<file path="src/rtl/noc_packet_sink_pkg.sv">
// Shared definitions for the NoC packet sink. These cover the flit field
// layout, the marker values, the error codes, the FSM state type and a
// saturating counter helper.
//
// Flit layout (32 bits):
//   [31:30] H marker
//   [29:22] source ID {x[3:0], y[3:0]}
//   [21:14] destination ID {x[3:0], y[3:0]}
//   [13:12] E marker
//   [11:0]  unused by the sink
package noc_packet_sink_pkg;

  localparam int NOC_DATA_WIDTH   = 32;
  localparam int NOC_ID_X_WIDTH   = 4;
  localparam int NOC_ID_Y_WIDTH   = 4;
  localparam int NOC_ID_WIDTH     = NOC_ID_X_WIDTH + NOC_ID_Y_WIDTH;
  localparam int NOC_POINT_H      = 30;
  localparam int NOC_SOURCE_POINT = 22;
  localparam int NOC_DEST_POINT   = NOC_SOURCE_POINT - NOC_ID_WIDTH;
  localparam int AXI_LEN_POINT    = 14;
  localparam int NOC_POINT_E      = 12;
  localparam int NOC_MARK_W       = 2;

  localparam logic [NOC_MARK_W-1:0] NOC_HEAD_H = 2'b10;
  localparam logic [NOC_MARK_W-1:0] NOC_HEAD_E = 2'b01;
  localparam logic [NOC_MARK_W-1:0] NOC_TAIL_H = 2'b01;
  localparam logic [NOC_MARK_W-1:0] NOC_TAIL_E = 2'b10;

  typedef enum logic [2:0] {
    ERR_NONE  = 3'd0,
    ERR_NOHDR = 3'd1,
    ERR_DEST  = 3'd2,
    ERR_HMARK = 3'd3,
    ERR_DATA  = 3'd4,
    ERR_OVF   = 3'd5,
    ERR_TAIL  = 3'd6,
    ERR_TRUNC = 3'd7
  } err_code_e;

  typedef enum logic {ST_IDLE, ST_PAYLOAD} state_e;

  function automatic logic [15:0] sat_inc16(input logic [15:0] v);
    return (v == 16'hFFFF) ? v : v + 16'd1;
  endfunction

  // A packet keeps the first error it sees. Later errors are dropped.
  function automatic err_code_e first_err(input err_code_e cur, input err_code_e nw);
    return (cur != ERR_NONE) ? cur : nw;
  endfunction

endpackage

</file>
<file path="src/rtl/noc_lfsr8.sv">
// 8-bit Fibonacci LFSR using polynomial x^8+x^6+x^5+x^4+1. It steps on each
// clock edge while en_i is high, and loads SEED on reset.
//   clk_i   clock
//   rst_ni  async reset, active low
//   en_i    step enable
//   state_o current LFSR state
module noc_lfsr8 #(
  parameter logic [7:0] SEED = 8'hA5
) (
  input  logic       clk_i,
  input  logic       rst_ni,
  input  logic       en_i,
  output logic [7:0] state_o
);

  logic [7:0] state_q;
  logic       fb;

  assign fb = state_q[7] ^ state_q[5] ^ state_q[4] ^ state_q[3];

  always_ff @(posedge clk_i or negedge rst_ni) begin
    if (!rst_ni)   state_q <= SEED;
    else if (en_i) state_q <= {state_q[6:0], fb};
  end

  assign state_o = state_q;

endmodule

</file>
<file path="src/rtl/noc_packet_sink.sv">
// NoC local-port packet sink and checker. It accepts header/data/tail flits
// under valid/ready, with optional pseudo-random backpressure. It checks
// markers, destination, payload, length and source consistency. It emits one
// status record per packet, plus saturating packet and error counters.
//   noc_clk / noc_rst_n     clock, async active-low reset
//   receive_*               flit input channel (receive_ready is registered)
//   bp_enable               1: LFSR-driven ready, 0: ready held high
//   pkt_done                1-cycle pulse; pkt_src_x/y, pkt_len, pkt_err and
//                           err_code are valid then and hold until the next close
//   pkt_count / err_count   completed packets / errored packets + stray flits
module noc_packet_sink
  import noc_packet_sink_pkg::*;
#(
  parameter logic [NOC_ID_X_WIDTH-1:0] X_ID           = '0,
  parameter logic [NOC_ID_Y_WIDTH-1:0] Y_ID           = '0,
  parameter int                        MAX_DATA_FLITS = 16,
  parameter logic [NOC_DATA_WIDTH-1:0] EXP_DATA       = '1,
  parameter bit                        CHECK_DATA     = 1'b1,
  parameter logic [7:0]                BP_SEED        = 8'hA5
) (
  input  logic                      noc_clk,
  input  logic                      noc_rst_n,
  input  logic                      receive_valid,
  output logic                      receive_ready,
  input  logic [NOC_DATA_WIDTH-1:0] receive_flit,
  input  logic                      receive_is_header,
  input  logic                      receive_is_tail,
  input  logic                      bp_enable,
  output logic                      pkt_done,
  output logic [NOC_ID_X_WIDTH-1:0] pkt_src_x,
  output logic [NOC_ID_Y_WIDTH-1:0] pkt_src_y,
  output logic [7:0]                pkt_len,
  output logic                      pkt_err,
  output logic [2:0]                err_code,
  output logic [15:0]               pkt_count,
  output logic [15:0]               err_count
);

  localparam logic [NOC_ID_WIDTH-1:0] OWN_ID = {X_ID, Y_ID};

  // Backpressure source
  logic [7:0] lfsr_state;
  logic [6:0] lfsr_unused;

  noc_lfsr8 #(.SEED(BP_SEED)) u_lfsr (
    .clk_i   (noc_clk),
    .rst_ni  (noc_rst_n),
    .en_i    (bp_enable),
    .state_o (lfsr_state)
  );

  assign lfsr_unused = lfsr_state[7:1];

  // Flit fields
  logic [NOC_MARK_W-1:0]   f_hmark, f_emark;
  logic [NOC_ID_WIDTH-1:0] f_src, f_dest;

  assign f_hmark = receive_flit[NOC_DATA_WIDTH-1:NOC_POINT_H];
  assign f_emark = receive_flit[AXI_LEN_POINT-1:NOC_POINT_E];
  assign f_src   = receive_flit[NOC_POINT_H-1:NOC_SOURCE_POINT];
  assign f_dest  = receive_flit[NOC_SOURCE_POINT-1:NOC_DEST_POINT];

  // State
  state_e                  state_q, state_d;
  logic [NOC_ID_WIDTH-1:0] src_q, src_d;
  logic [7:0]              len_q, len_d;
  err_code_e               code_q, code_d;
  logic                    ready_q;
  logic                    done_q, perr_q;
  logic [NOC_ID_WIDTH-1:0] osrc_q;
  logic [7:0]              olen_q;
  err_code_e               ocode_q;
  logic [15:0]             pcnt_q, ecnt_q;

  // Checker results
  logic       accept;
  err_code_e  hdr_code, data_code;
  logic       tail_mark_bad;
  logic [7:0] len_inc;

  assign accept        = receive_valid & ready_q;
  assign hdr_code      = (f_hmark != NOC_HEAD_H || f_emark != NOC_HEAD_E) ? ERR_HMARK :
                         (f_dest != OWN_ID)                              ? ERR_DEST  : ERR_NONE;
  assign tail_mark_bad = (f_hmark != NOC_TAIL_H) || (f_emark != NOC_TAIL_E);
  assign len_inc       = (len_q == 8'hFF) ? len_q : len_q + 8'd1;
  assign data_code     = (int'(len_inc) > MAX_DATA_FLITS)              ? ERR_OVF  :
                         (CHECK_DATA && receive_flit != EXP_DATA)      ? ERR_DATA : ERR_NONE;

  // Next-state and close decision
  logic                    close, stray;
  logic [NOC_ID_WIDTH-1:0] close_src;
  logic [7:0]              close_len;
  err_code_e               close_code;

  always_comb begin
    state_d    = state_q;
    src_d      = src_q;
    len_d      = len_q;
    code_d     = code_q;
    close      = 1'b0;
    stray      = 1'b0;
    close_src  = src_q;
    close_len  = len_q;
    close_code = code_q;
    if (accept) begin
      unique case (state_q)
        ST_IDLE: begin
          if (receive_is_header) begin
            src_d  = f_src;
            len_d  = '0;
            code_d = hdr_code;
            if (receive_is_tail) begin
              // Single-flit packet: the source check against itself is trivially met
              close      = 1'b1;
              close_src  = f_src;
              close_len  = '0;
              close_code = first_err(hdr_code, tail_mark_bad ? ERR_TAIL : ERR_NONE);
            end else begin
              state_d = ST_PAYLOAD;
            end
          end else begin
            stray = 1'b1;
          end
        end
        ST_PAYLOAD: begin
          if (receive_is_header) begin
            // Truncation: close the open packet. The same flit opens the next
            // packet. A tail flag on this flit is ignored.
            close      = 1'b1;
            close_code = first_err(code_q, ERR_TRUNC);
            src_d      = f_src;
            len_d      = '0;
            code_d     = hdr_code;
          end else if (receive_is_tail) begin
            close      = 1'b1;
            close_code = first_err(code_q,
                           (tail_mark_bad || f_src != src_q) ? ERR_TAIL : ERR_NONE);
            state_d    = ST_IDLE;
          end else begin
            len_d  = len_inc;
            code_d = first_err(code_q, data_code);
          end
        end
        default: state_d = ST_IDLE;
      endcase
    end
  end

  always_ff @(posedge noc_clk or negedge noc_rst_n) begin
    if (!noc_rst_n) begin
      state_q <= ST_IDLE;
      src_q   <= '0;
      len_q   <= '0;
      code_q  <= ERR_NONE;
      ready_q <= 1'b1;
      done_q  <= 1'b0;
      perr_q  <= 1'b0;
      osrc_q  <= '0;
      olen_q  <= '0;
      ocode_q <= ERR_NONE;
      pcnt_q  <= '0;
      ecnt_q  <= '0;
    end else begin
      state_q <= state_d;
      src_q   <= src_d;
      len_q   <= len_d;
      code_q  <= code_d;
      ready_q <= bp_enable ? lfsr_state[0] : 1'b1;
      done_q  <= close;
      if (close) begin
        osrc_q  <= close_src;
        olen_q  <= close_len;
        ocode_q <= close_code;
        perr_q  <= (close_code != ERR_NONE);
        pcnt_q  <= sat_inc16(pcnt_q);
        if (close_code != ERR_NONE) ecnt_q <= sat_inc16(ecnt_q);
      end else if (stray) begin
        ecnt_q <= sat_inc16(ecnt_q);
      end
    end
  end

  assign receive_ready = ready_q;
  assign pkt_done      = done_q;
  assign pkt_src_x     = osrc_q[NOC_ID_WIDTH-1:NOC_ID_Y_WIDTH];
  assign pkt_src_y     = osrc_q[NOC_ID_Y_WIDTH-1:0];
  assign pkt_len       = olen_q;
  assign pkt_err       = perr_q;
  assign err_code      = ocode_q;
  assign pkt_count     = pcnt_q;
  assign err_count     = ecnt_q;

endmodule

</file>
<file path="config.mk">
export PLATFORM = asap7
export DESIGN_NAME = noc_packet_sink
export DESIGN_NICKNAME = d
export VERILOG_FILES = /design/src/rtl/noc_packet_sink_pkg.sv /design/src/rtl/noc_lfsr8.sv /design/src/rtl/noc_packet_sink.sv
export SDC_FILE = /design/constraint.sdc
export NUM_CORES = 1
export LEC_CHECK = 0
export BUFFER_PORTS_ARGS = -buffer_cell BUFx2_ASAP7_75t_R
export CAP_MARGIN = 20
export CORE_MARGIN = 2
export CORE_UTILIZATION = 40
export CORNER = WC
export DETAILED_ROUTE_END_ITERATION = 10
export PLACE_DENSITY = 0.61
export SLEW_MARGIN = 20
export SYNTH_ARGS = -nofsm -noshare
export SYNTH_HDL_FRONTEND = slang
export SYNTH_SLANG_ARGS = --single-unit
</file>
<file path="constraint.sdc">
# times in ps, capacitances in fF
create_clock -name noc_clk -period 506 [get_ports noc_clk]
set_input_delay 50.6 -clock noc_clk [delete_from_list [all_inputs] [get_ports noc_clk]]
set_output_delay 50.6 -clock noc_clk [all_outputs]
set_load 1 [all_outputs]
</file>
==> metrics, run 1 <==
Worst R2R End=err_count[1]; Port Buffers=91; yosys warns=1; drt wl/cell=1.89 um; slew at the pin closest to its max-slew limit=179 ps; TNS Setup=0 ps; Slew Limit Headroom=0.440; post-cts resize count=0; Critical Path RT=571 ps; Logic pwr share=0.399; grt total ovfl=0; DRT iter0 DRCs=139; most numerous cell in the Yosys netlist=DFFASRHQNx1; vias in the first global route=about 4300; final setup fails=0; post-route ant nets=0; final non-filler cell total=742; Post-Syn Area per Cell=about 0.15 um2; Critical R2R Launch=src_q[3]; layout overhead on the synthesized area=26.3%; Worst R2R Path Depth=6; DRT Pass-1 Iters=2; Hold Crit Class=input pin to flop; unrepaired setup endpoints after global routing=false; CP max FO=9; Peak Freq=2050 MHz; clock root cell=BUFx4; Placed Instances=about 710; final net count=684; crit share post-route=0.966; status=finished, final reports clean; count of cell types in the netlist=37; minimum clock period=around 490 ps; max_cap viols=0; CP arrival=between 500 and 600 ps; Core ar.=between 150 and 200 um2; overall die area=279 um2; r2r setup slk=~17 ps; Detailed Route WL=between 1000 and 1500 um; Synth top area share=0.481; Worst setup EP type=flop; CTS Buf Count=9; DRC Markers=0; critical path class=flop to flop; H-tree Lvls=3; Core Rows=between 40 and 50; worst setup path end=err_count[1]; Fin. Hold Viols=0; Yosys top cell by area=DFFASRHQNx1; switch share=0.332; Die H=between 15 and 20 um; final setup skew=~6.2 ps; IO Count=slightly above 90; Max IR drop VDD=about 1.7 mV; post-synthesis cell area=64.6 um2; Most used DFF post-synth=DFFASRHQNx1; asr flop ratio synth=1.00; GP Congestion=roughly 0.56; NetSw=between 150 and 200 uW; total number of vias=4695; Clock power frac=0.178; GRT Util Overall=0.0595; Vias/cell=6.33; Starting Density=0.412; startpoint class of the critical path=flop; Internal Power=around 370 uW; antenna cells=0; Clk Latency, worst-skew pair=slightly above 90 ps; FF+latch count, synth=82; final count of pins violating max slew=0; pwr dens=6730 nW/um2; Clock transition at path regs=36 ps; CTS tree=done; sequential power share=0.423; top post-synthesis cells by area=DFFASRHQNx1 48%, XNOR2x2 5.0%, INVx1 4.9%, AOI21x1 4.0%, NOR2x1 3.2%; dpl hpwl=approximately 1100 um; clk sink count=82; worst setup margin=roughly 17 ps; Cells after Synth=between 400 and 500; Commonest cells post-synth=82 x DFFASRHQNx1, 72 x INVx1, 24 x NOR2x1; CP startpoint=src_q[3]; share of layout cells above drive strength 1=0.365; first-pass GRT wire length=~2200 um; sequential-to-total area share from yosys stat=0.481; Die X-Extent=~17 um; Max clock buf depth=2; Placement Setup Slack=between 10 and 15 ps; total leakage power=a little under 800 nW; largest net degree at the start of global routing=44
## kinds of logic (layout without fill, tap and decap cells)
group,count (synthesis),in the layout,share of synthesized area
other cells,1,82,0.000677
flops,82,82,0.481
xor+xnor,33,33,0.0842
compound gates,90,91,0.160
simple gates,139,139,0.204
fa+ha+maj,1,1,0.00203
buf+inv,89,222,0.0677
## sequential cells by signal, summed over array words and instances, names as in the netlist
register	flops
err_count	16
len_q	8
pkt_done	1
pkt_count	16
receive_ready	1
err_code	3
code_q	3
osrc_q	8
u_lfsr.state_o	8
src_q	8
state_q	1
pkt_len	8
pkt_err	1
## cell type report
class | count | area [um2]
repair buffers | 133 | 9.87
well taps | 92 | 2.68
flip-flops and latches | 82 | 31.1
clock inverters | 1 | 0.0729
inverters | 74 | 3.27
multi-input cells | 264 | 29.3
clock buffers | 14 | 1.72
tie cells | 82 | 3.59
fillers | 874 | 75.3
## through the flow
stage	total power [mW]	instance area, um2	hold slack, ps	util
floorplan	0.380	68.2	7.76	-
finish	0.549	81.6	3.58	0.520
global route	0.573	81.6	1.99	0.520
CTS	0.553	81.1	0.364	0.517
detailed placement	0.456	78.7	84.0	0.501
global placement	0.453	78.7	82.2	0.501
## how the worst min path moves through the flow
stage	start	endpoint	slack [ps]	depth (start not counted)
4_1_cts	bp_enable	receive_ready	0.4	3
6_report	bp_enable	receive_ready	4	3
5_1_grt	bp_enable	receive_ready	2	3
2_1_floorplan	noc_rst_n	receive_ready	8	0
3_5_place_dp	u_lfsr.state_o[6]	u_lfsr.state_o[6]	84	1
3_3_place_gp	u_lfsr.state_o[6]	u_lfsr.state_o[6]	82	1
## timing repair
item                       CTS  global route
setup buffers                0             3
hold buffers                 9             1
setup endpoints to repair    0             4
hold endpoints to repair    46             2
## per-layer routing
layer	routed length (um)	part of all wire	global-route usage
M2	559	0.40	0.133
M3	670	0.48	0.114
M4	130	0.093	0.0259
M5	41	0.029	0.0171
M6	0	0	0
M7	0	0	0
## layout by cell type, fill, tap and decap left out, types with 3 or more instances in the layout
master	n
NAND2x1	17
AO211x2	3
XNOR2x1	10
BUFx2	129
OAI21x1	11
OR3x1	12
AND3x1	15
DFFASRHQNx1	82
OR5x1	6
OR4x1	15
XNOR2x2	20
AND4x1	13
OA21x2	16
TIEHIx1	82
AND5x1	6
OA211x2	13
NOR2x1	24
AO21x1	18
BUFx8	3
XOR2x2	3
INVx1	72
BUFx4	10
AND4x2	3
AOI21x1	22
OR2x2	10
AND2x2	14
## worst max-delay path: stages, from the launching register on
cell and delay [ps]:
DFFASRHQNx1 118, AO211x2 43, OR5x1 72, OR4x1 85, AO211x2 62, AND4x2 38, XNOR2x2 42
## power groups by stage
stage	logic [mW]	clock network, mW	registers, mW
6_report	0.219	0.0976	0.233
4_1_cts	0.220	0.0996	0.233
3_3_place_gp	0.217	0	0.236
5_1_grt	0.233	0.104	0.236
2_1_floorplan	0.142	0	0.239
3_5_place_dp	0.218	0	0.237
Note: power is estimated with default switching activity, not from simulation.
==> run 2, diff against run 1 <==
--- a/config.mk
+++ b/config.mk
@@ -8,10 +8,10 @@
 export BUFFER_PORTS_ARGS = -buffer_cell BUFx2_ASAP7_75t_R
 export CAP_MARGIN = 20
 export CORE_MARGIN = 2
-export CORE_UTILIZATION = 40
+export CORE_UTILIZATION = 35
 export CORNER = WC
 export DETAILED_ROUTE_END_ITERATION = 10
-export PLACE_DENSITY = 0.61
+export PLACE_DENSITY = 0.55
 export SLEW_MARGIN = 20
 export SYNTH_ARGS = -nofsm -noshare
 export SYNTH_HDL_FRONTEND = slang
==> run 2 against run 1 <==
Compared with the run above: die area is 11% higher; setup slack worse by 6.7 ps; sequential share of layout area is 0.45 points lower; global-route usage is 0.19 points lower; register-to-register slack worse by 7 ps; combinational power is 3% higher; final cell count is 1.6% higher; critical path depth stayed put; clock-buffer cell count stayed put; critical path type unchanged; largest power group unchanged.
==> metrics, run 2 (synthesized netlist as in run 1, its figures left out) <==
DRC Markers=0 (unchanged); final count of pins violating max slew=0 (unchanged); unrepaired setup endpoints after global routing=false; CP cell instances=OR4x1, OR4x1, OR5x1, AND5x1, AND3x2, XNOR2x1; overall die area=309 um2 (+11%); CP max FO=7 (-2); CP max stage cell=DFFASRHQNx1; IO Count=92 (unchanged); layout overhead on the synthesized area=27.8%; final net count=690 (+0.88%); first-pass GRT wire length=2290 um (+5.2%); GP Congestion=0.558 (+0.16%); max_cap viols=0 (unchanged); Peak Freq=2020 MHz (-1.4%); antenna cells=0 (unchanged); Fin. Hold Viols=0 (unchanged); Critical Path Most Common Cell=OR4x1; Max IR drop VDD=1.61 mV (-2.6%); slew at the pin closest to its max-slew limit=138 ps (-41.5 ps); H-tree Lvls=3 (unchanged); DRT Pass-1 Iters=4 (+2); final setup fails=0 (unchanged); Die H=17.6 um (+5.2%); CP top delay family=simple AND/OR/NAND/NOR gates; critical path class=flop to flop; status=finished, final reports clean; DRT iter0 DRCs=120 (-14%); post-route ant nets=0 (unchanged); CTS Buf Count=9 (unchanged); Port Buffers=91 (unchanged); minimum clock period=496 ps (+6.71 ps); pwr dens=6720 nW/um2 (-0.12%); drt wl/cell=1.91 um (+1.3%); wire length on M2=569 um (+1.8%); clk sink count=82 (unchanged); grt total ovfl=0 (unchanged); Critical Path RT=571 ps (about the same); Vias/cell=6.20 (-2.0%); total leakage power=796 nW (+2.1%); crit share post-route=0.979 (+0.0133); final setup skew=6.56 ps (+0.363 ps); Worst setup EP type=flop; most common cell after layout, fill and taps aside=BUFx2; M3 routed WL=685 um (+2.2%); TNS Setup=0 ps (unchanged); Detailed Route WL=1440 um (+2.9%); Starting Density=0.362 (-0.0499); Core Rows=49 (+6.5%); routed length on M4=129 um (-0.77%); Hold Crit Class=input pin to flop; Die X-Extent=17.6 um (+5.2%); final hold slack=7.19 ps (+3.61 ps); commonest cells after routing, fill and taps aside=133 x BUFx2, 82 x DFFASRHQNx1, 82 x TIEHIx1; CTS tree=done; Clk Latency, worst-skew pair=94 ps (about the same); Placement Setup Slack=13.4 ps (+2.57 ps); Core ar.=179 um2 (+14%); largest net degree at the start of global routing=62 (+41%); vias in the first global route=4422 (+3.3%); clock root cell=BUFx4; Max clock buf depth=2 (unchanged); DP Area=79.1 um2 (+0.59%); dpl hpwl=1130 um (+4.7%); fill count=913 (+4.5%); cell area after layout=82.6 um2 (+1.2%); worst setup margin=10.5 ps (-6.71 ps); GRT Util Overall=0.0576 (-0.00191); total number of vias=4677 (-0.38%); startpoint class of the critical path=flop; CP bufs+invs=0 (unchanged); Clock transition at path regs=37 ps (+2 ps); Slew Limit Headroom=0.569 (+0.130); CP peak stage delay=105 ps (-13 ps); CP arrival=561 ps (+7 ps); Power Total=555 uW (+1.1%); share of layout cells above drive strength 1=0.372 (+0.00734)
## run 2: changes by cell type in the layout (fill, tap and decap cells not counted), sizes merged
cell,change
AO211,-1
BUF,+7
## run 2: power by group
group | total, mW | switching (mW) | internal [mW]
clock network | 0.0981 | 0.0490 | 0.0492
registers | 0.231 | 0.0297 | 0.201
logic | 0.226 | 0.106 | 0.119
## run 2: path summary, 6_finish.rpt
check / cells past startpoint / start / endpoint / slack [ps]
worst max-delay path: 6 / err_count[9] / err_count[10] / 10
worst min-delay path: 3 / bp_enable / receive_ready / 7
worst max register to register: 6 / err_count[9] / err_count[10] / 10
worst min register to register: 1 / osrc_q[4] / osrc_q[4] / 83
max in group asynchronous: 6 / noc_rst_n / pkt_len[0] / 351
min in group asynchronous: 4 / noc_rst_n / pkt_count[4] / 28
## run 2: worst register-to-register path, delay by kind of cell (launching register included)
kind | cells | stage delay, ps
XOR/XNOR | 1 | 18
flip-flops | 1 | 105
AND/OR/NAND/NOR | 5 | 344
## run 2: stage by stage
stage                     instances  utilization
after global routing            754        0.463
final                           754        0.463
after detailed placement        722        0.443
after global placement          722        0.443
after floorplan                 516            -
after CTS                       745        0.456
## run 2: cell type report
type                            instances  area [um2]  area share
Sequential cell                        82        31.1       0.376
Multi-Input combinational cell        263        29.1       0.352
Timing Repair Buffer                  140        10.9       0.132
Tie cell                               82        3.59      0.0434
Inverter                               74        3.28      0.0397
Tap cell                               98        2.86      0.0346
Clock buffer                           14        1.72      0.0208
Clock inverter                          1      0.0729    0.000882
## run 2: layer usage
layer  vias to the layer above  global-route usage
M3                         207               0.111
M5                           2              0.0200
M2                        2614               0.128
M1                        1799                   -
M6                           0                   0
M7                           -                   0
M4                          55              0.0236
## run 2: what timing repair did
item | in CTS | in global routing
endpoints found under the hold margin | 9 | 18
setup buffers | 0 | 4
resized for setup | 0 | 1
setup endpoints to repair | 0 | 2
hold buffers | 8 | 3
==> run 3, diff against run 2 <==
==> constraint.sdc (replaced) <==
# times in ps, capacitances in fF
create_clock -name noc_clk -period 410 [get_ports noc_clk]
set_input_delay 41 -clock noc_clk [delete_from_list [all_inputs] [get_ports noc_clk]]
set_output_delay 41 -clock noc_clk [all_outputs]
set_load 1 [all_outputs]
==> run 3 against run 2 <==
Compared with the run above: the run now ends with negative setup slack unresolved; clock power is 38% higher; clock-buffer cell count stayed put; core utilization is 4.3 points higher; final cell count is 11% higher; non-clock buffer count is 83 higher; die area stayed put; sequential power is 23% higher; critical path type unchanged; largest cell class unchanged; largest power group is now combinational logic.
==> metrics, run 3 (synthesized netlist as in run 1, its figures left out) <==
total number of vias=5107 (+9.2%); antenna cells=0 (unchanged); Core Rows=49 (unchanged); Fin. Hold Viols=0 (unchanged); startpoint class of the critical path=flop; CP arrival=534 ps (-27 ps); slew at the pin closest to its max-slew limit=212 ps (+73.7 ps); clk sink count=82 (unchanged); final net count=775 (+12%); Die H=17.6 um (unchanged); grt total ovfl=0 (unchanged); GRT Util Overall=0.0595 (+0.00194); fill count=993 (+8.8%); Power Total=738 uW (+33%); Slew Limit Headroom=0.339 (-0.230); failing checks=negative setup slack; clock root cell=BUFx4; post-route ant nets=0 (unchanged); DRT iter0 DRCs=87 (-28%); DRT Pass-1 Iters=3 (-1); Core ar.=179 um2 (unchanged); status=finished, violations left; overall die area=309 um2 (unchanged); final setup fails=32 (+32); critical path class=flop to flop; IO Count=92 (unchanged); DRC Markers=0 (unchanged); total leakage power=964 nW (+21%); most common cell after layout, fill and taps aside=BUFx2; H-tree Lvls=3 (unchanged); minimum clock period=467 ps (-28.3 ps); final count of pins violating max slew=0 (unchanged); vias in the first global route=4604 (+4.1%); Critical Path RT=477 ps (-94 ps); Starting Density=0.362 (unchanged); Critical R2R Launch=err_count[4]; commonest cells after routing, fill and taps aside=192 x BUFx2, 82 x DFFASRHQNx1, 82 x TIEHIx1; Placement Setup Slack=-69.5 ps (-82.9 ps); r2r setup slk=-57 ps (-68 ps); GP Congestion=0.556 (-0.29%); footprint of the multi-input gates=29.8 um2 (+2.5%); Vias/cell=6.08 (-2.0%); Placed Instances=781 (+8.2%); pwr dens=8180 nW/um2 (+22%); Clk Latency, worst-skew pair=95 ps (about the same); crit share post-route=1.14 (+0.160); Max IR drop VDD=1.90 mV (+18%); final setup skew=7.19 ps (+0.638 ps); largest net degree at the start of global routing=51 (-18%); Max clock buf depth=2 (unchanged); dpl hpwl=1170 um (+4.1%); max_cap viols=0 (unchanged); final non-filler cell total=840 (+11%); Worst R2R Path Depth=6 (unchanged); Worst R2R End=err_count[10]; Register Area=31.1 um2 (unchanged); Worst setup EP type=flop; drt wl/cell=1.82 um (-5.1%); Clock transition at path regs=38 ps (about the same); CTS tree=done; Port Buffers=91 (unchanged); Hold Crit Class=input pin to asynchronous set/reset pin; layout overhead on the synthesized area=39.6%; Detailed Route WL=1530 um (+5.7%); Peak Freq=2140 MHz (+6.1%); Die X-Extent=17.6 um (unchanged); CP max FO=7 (unchanged); CTS Buf Count=9 (unchanged); share of layout cells above drive strength 1=0.457 (+0.0849); unrepaired setup endpoints after global routing=true; worst setup margin=-57.2 ps (-67.7 ps); first-pass GRT wire length=2370 um (+3.4%)
## run 3: changes by cell type in the layout (fill, tap and decap cells not counted), moves of 3 or more
cell / delta
BUFx6f: +8
AND3x1: -4
INVx4: +3
AND3x2: +3
BUFx2: +59
BUFx3: +16
## run 3: power by group
part           switching, mW  leakage, nW  internal, mW  total (mW)
combinational          0.144          724         0.175       0.321
clock                 0.0652         36.7        0.0694       0.135
sequential            0.0340          203         0.248       0.283
## run 3: what timing repair did
action / 4_1_cts / 5_1_grt
setup endpoints to repair: 51 / 51
setup buffers: 13 / 21
pin swaps: 37 / 16
hold buffers: 5 / 2
gates cloned: 2 / 1
gates resized for setup: 21 / 16
hold endpoints to repair: 52 / 2
## run 3: routing by layer
| metal | vias up | GRT usage | routed length (um) | share of wire |
|---|---|---|---|---|
| M5 | 0 | 0.0210 | 62 | 0.041 |
| M1 | 1976 | - | - | - |
| M6 | 0 | 0 | 0 | 0 |
| M2 | 2859 | 0.134 | 616 | 0.40 |
| M7 | - | 0 | 0 | 0 |
| M4 | 62 | 0.0210 | 119 | 0.078 |
| M3 | 210 | 0.115 | 727 | 0.48 |
## run 3: final cells by class
type / count / share of cell area
inverters: 74 / 0.0373
repair inverters: 1 / 0.000808
multi-input cells: 264 / 0.331
well taps: 98 / 0.0317
repair buffers: 223 / 0.193
clock buffers: 14 / 0.0209
clock inverters: 2 / 0.00178
flip-flops and latches: 82 / 0.345
tie cells: 82 / 0.0398
## run 3: worst max-delay path by stage
stage	from	endpoint	slack, ps	cells past startpoint
after CTS	err_count[4]	err_count[10]	-63	6
after global placement	err_count[4]	err_count[10]	-63	6
after floorplan	err_count[3]	err_count[10]	-73	6
after global routing	err_count[4]	err_count[9]	-73	6
after detailed placement	err_count[4]	err_count[8]	-69	6
final	err_count[4]	err_count[10]	-57	6
## run 3: worst max-delay path, cell delays in order, from the launching register on
cell and delay (ps):
DFFASRHQNx1 97, OR5x1 88, OR4x1 59, OR5x1 92, AND5x1 54, AND3x2 32
XNOR2x1 17
## run 3: metrics by stage
| stage | instance area [um2] | hold WS, ps | setup TNS, ps | util |
|---|---|---|---|---|
| 5_1_grt | 90.2 | 1.28 | -1582 | 0.505 |
| 2_1_floorplan | 68.5 | -1.84 | -1196 | - |
| 3_3_place_gp | 83.8 | 76.4 | -1615 | 0.469 |
| 6_report | 90.2 | 1.63 | -1137 | 0.505 |
| 4_1_cts | 88.1 | 2.60 | -1174 | 0.493 |
| 3_5_place_dp | 83.8 | 75.5 | -1756 | 0.469 |
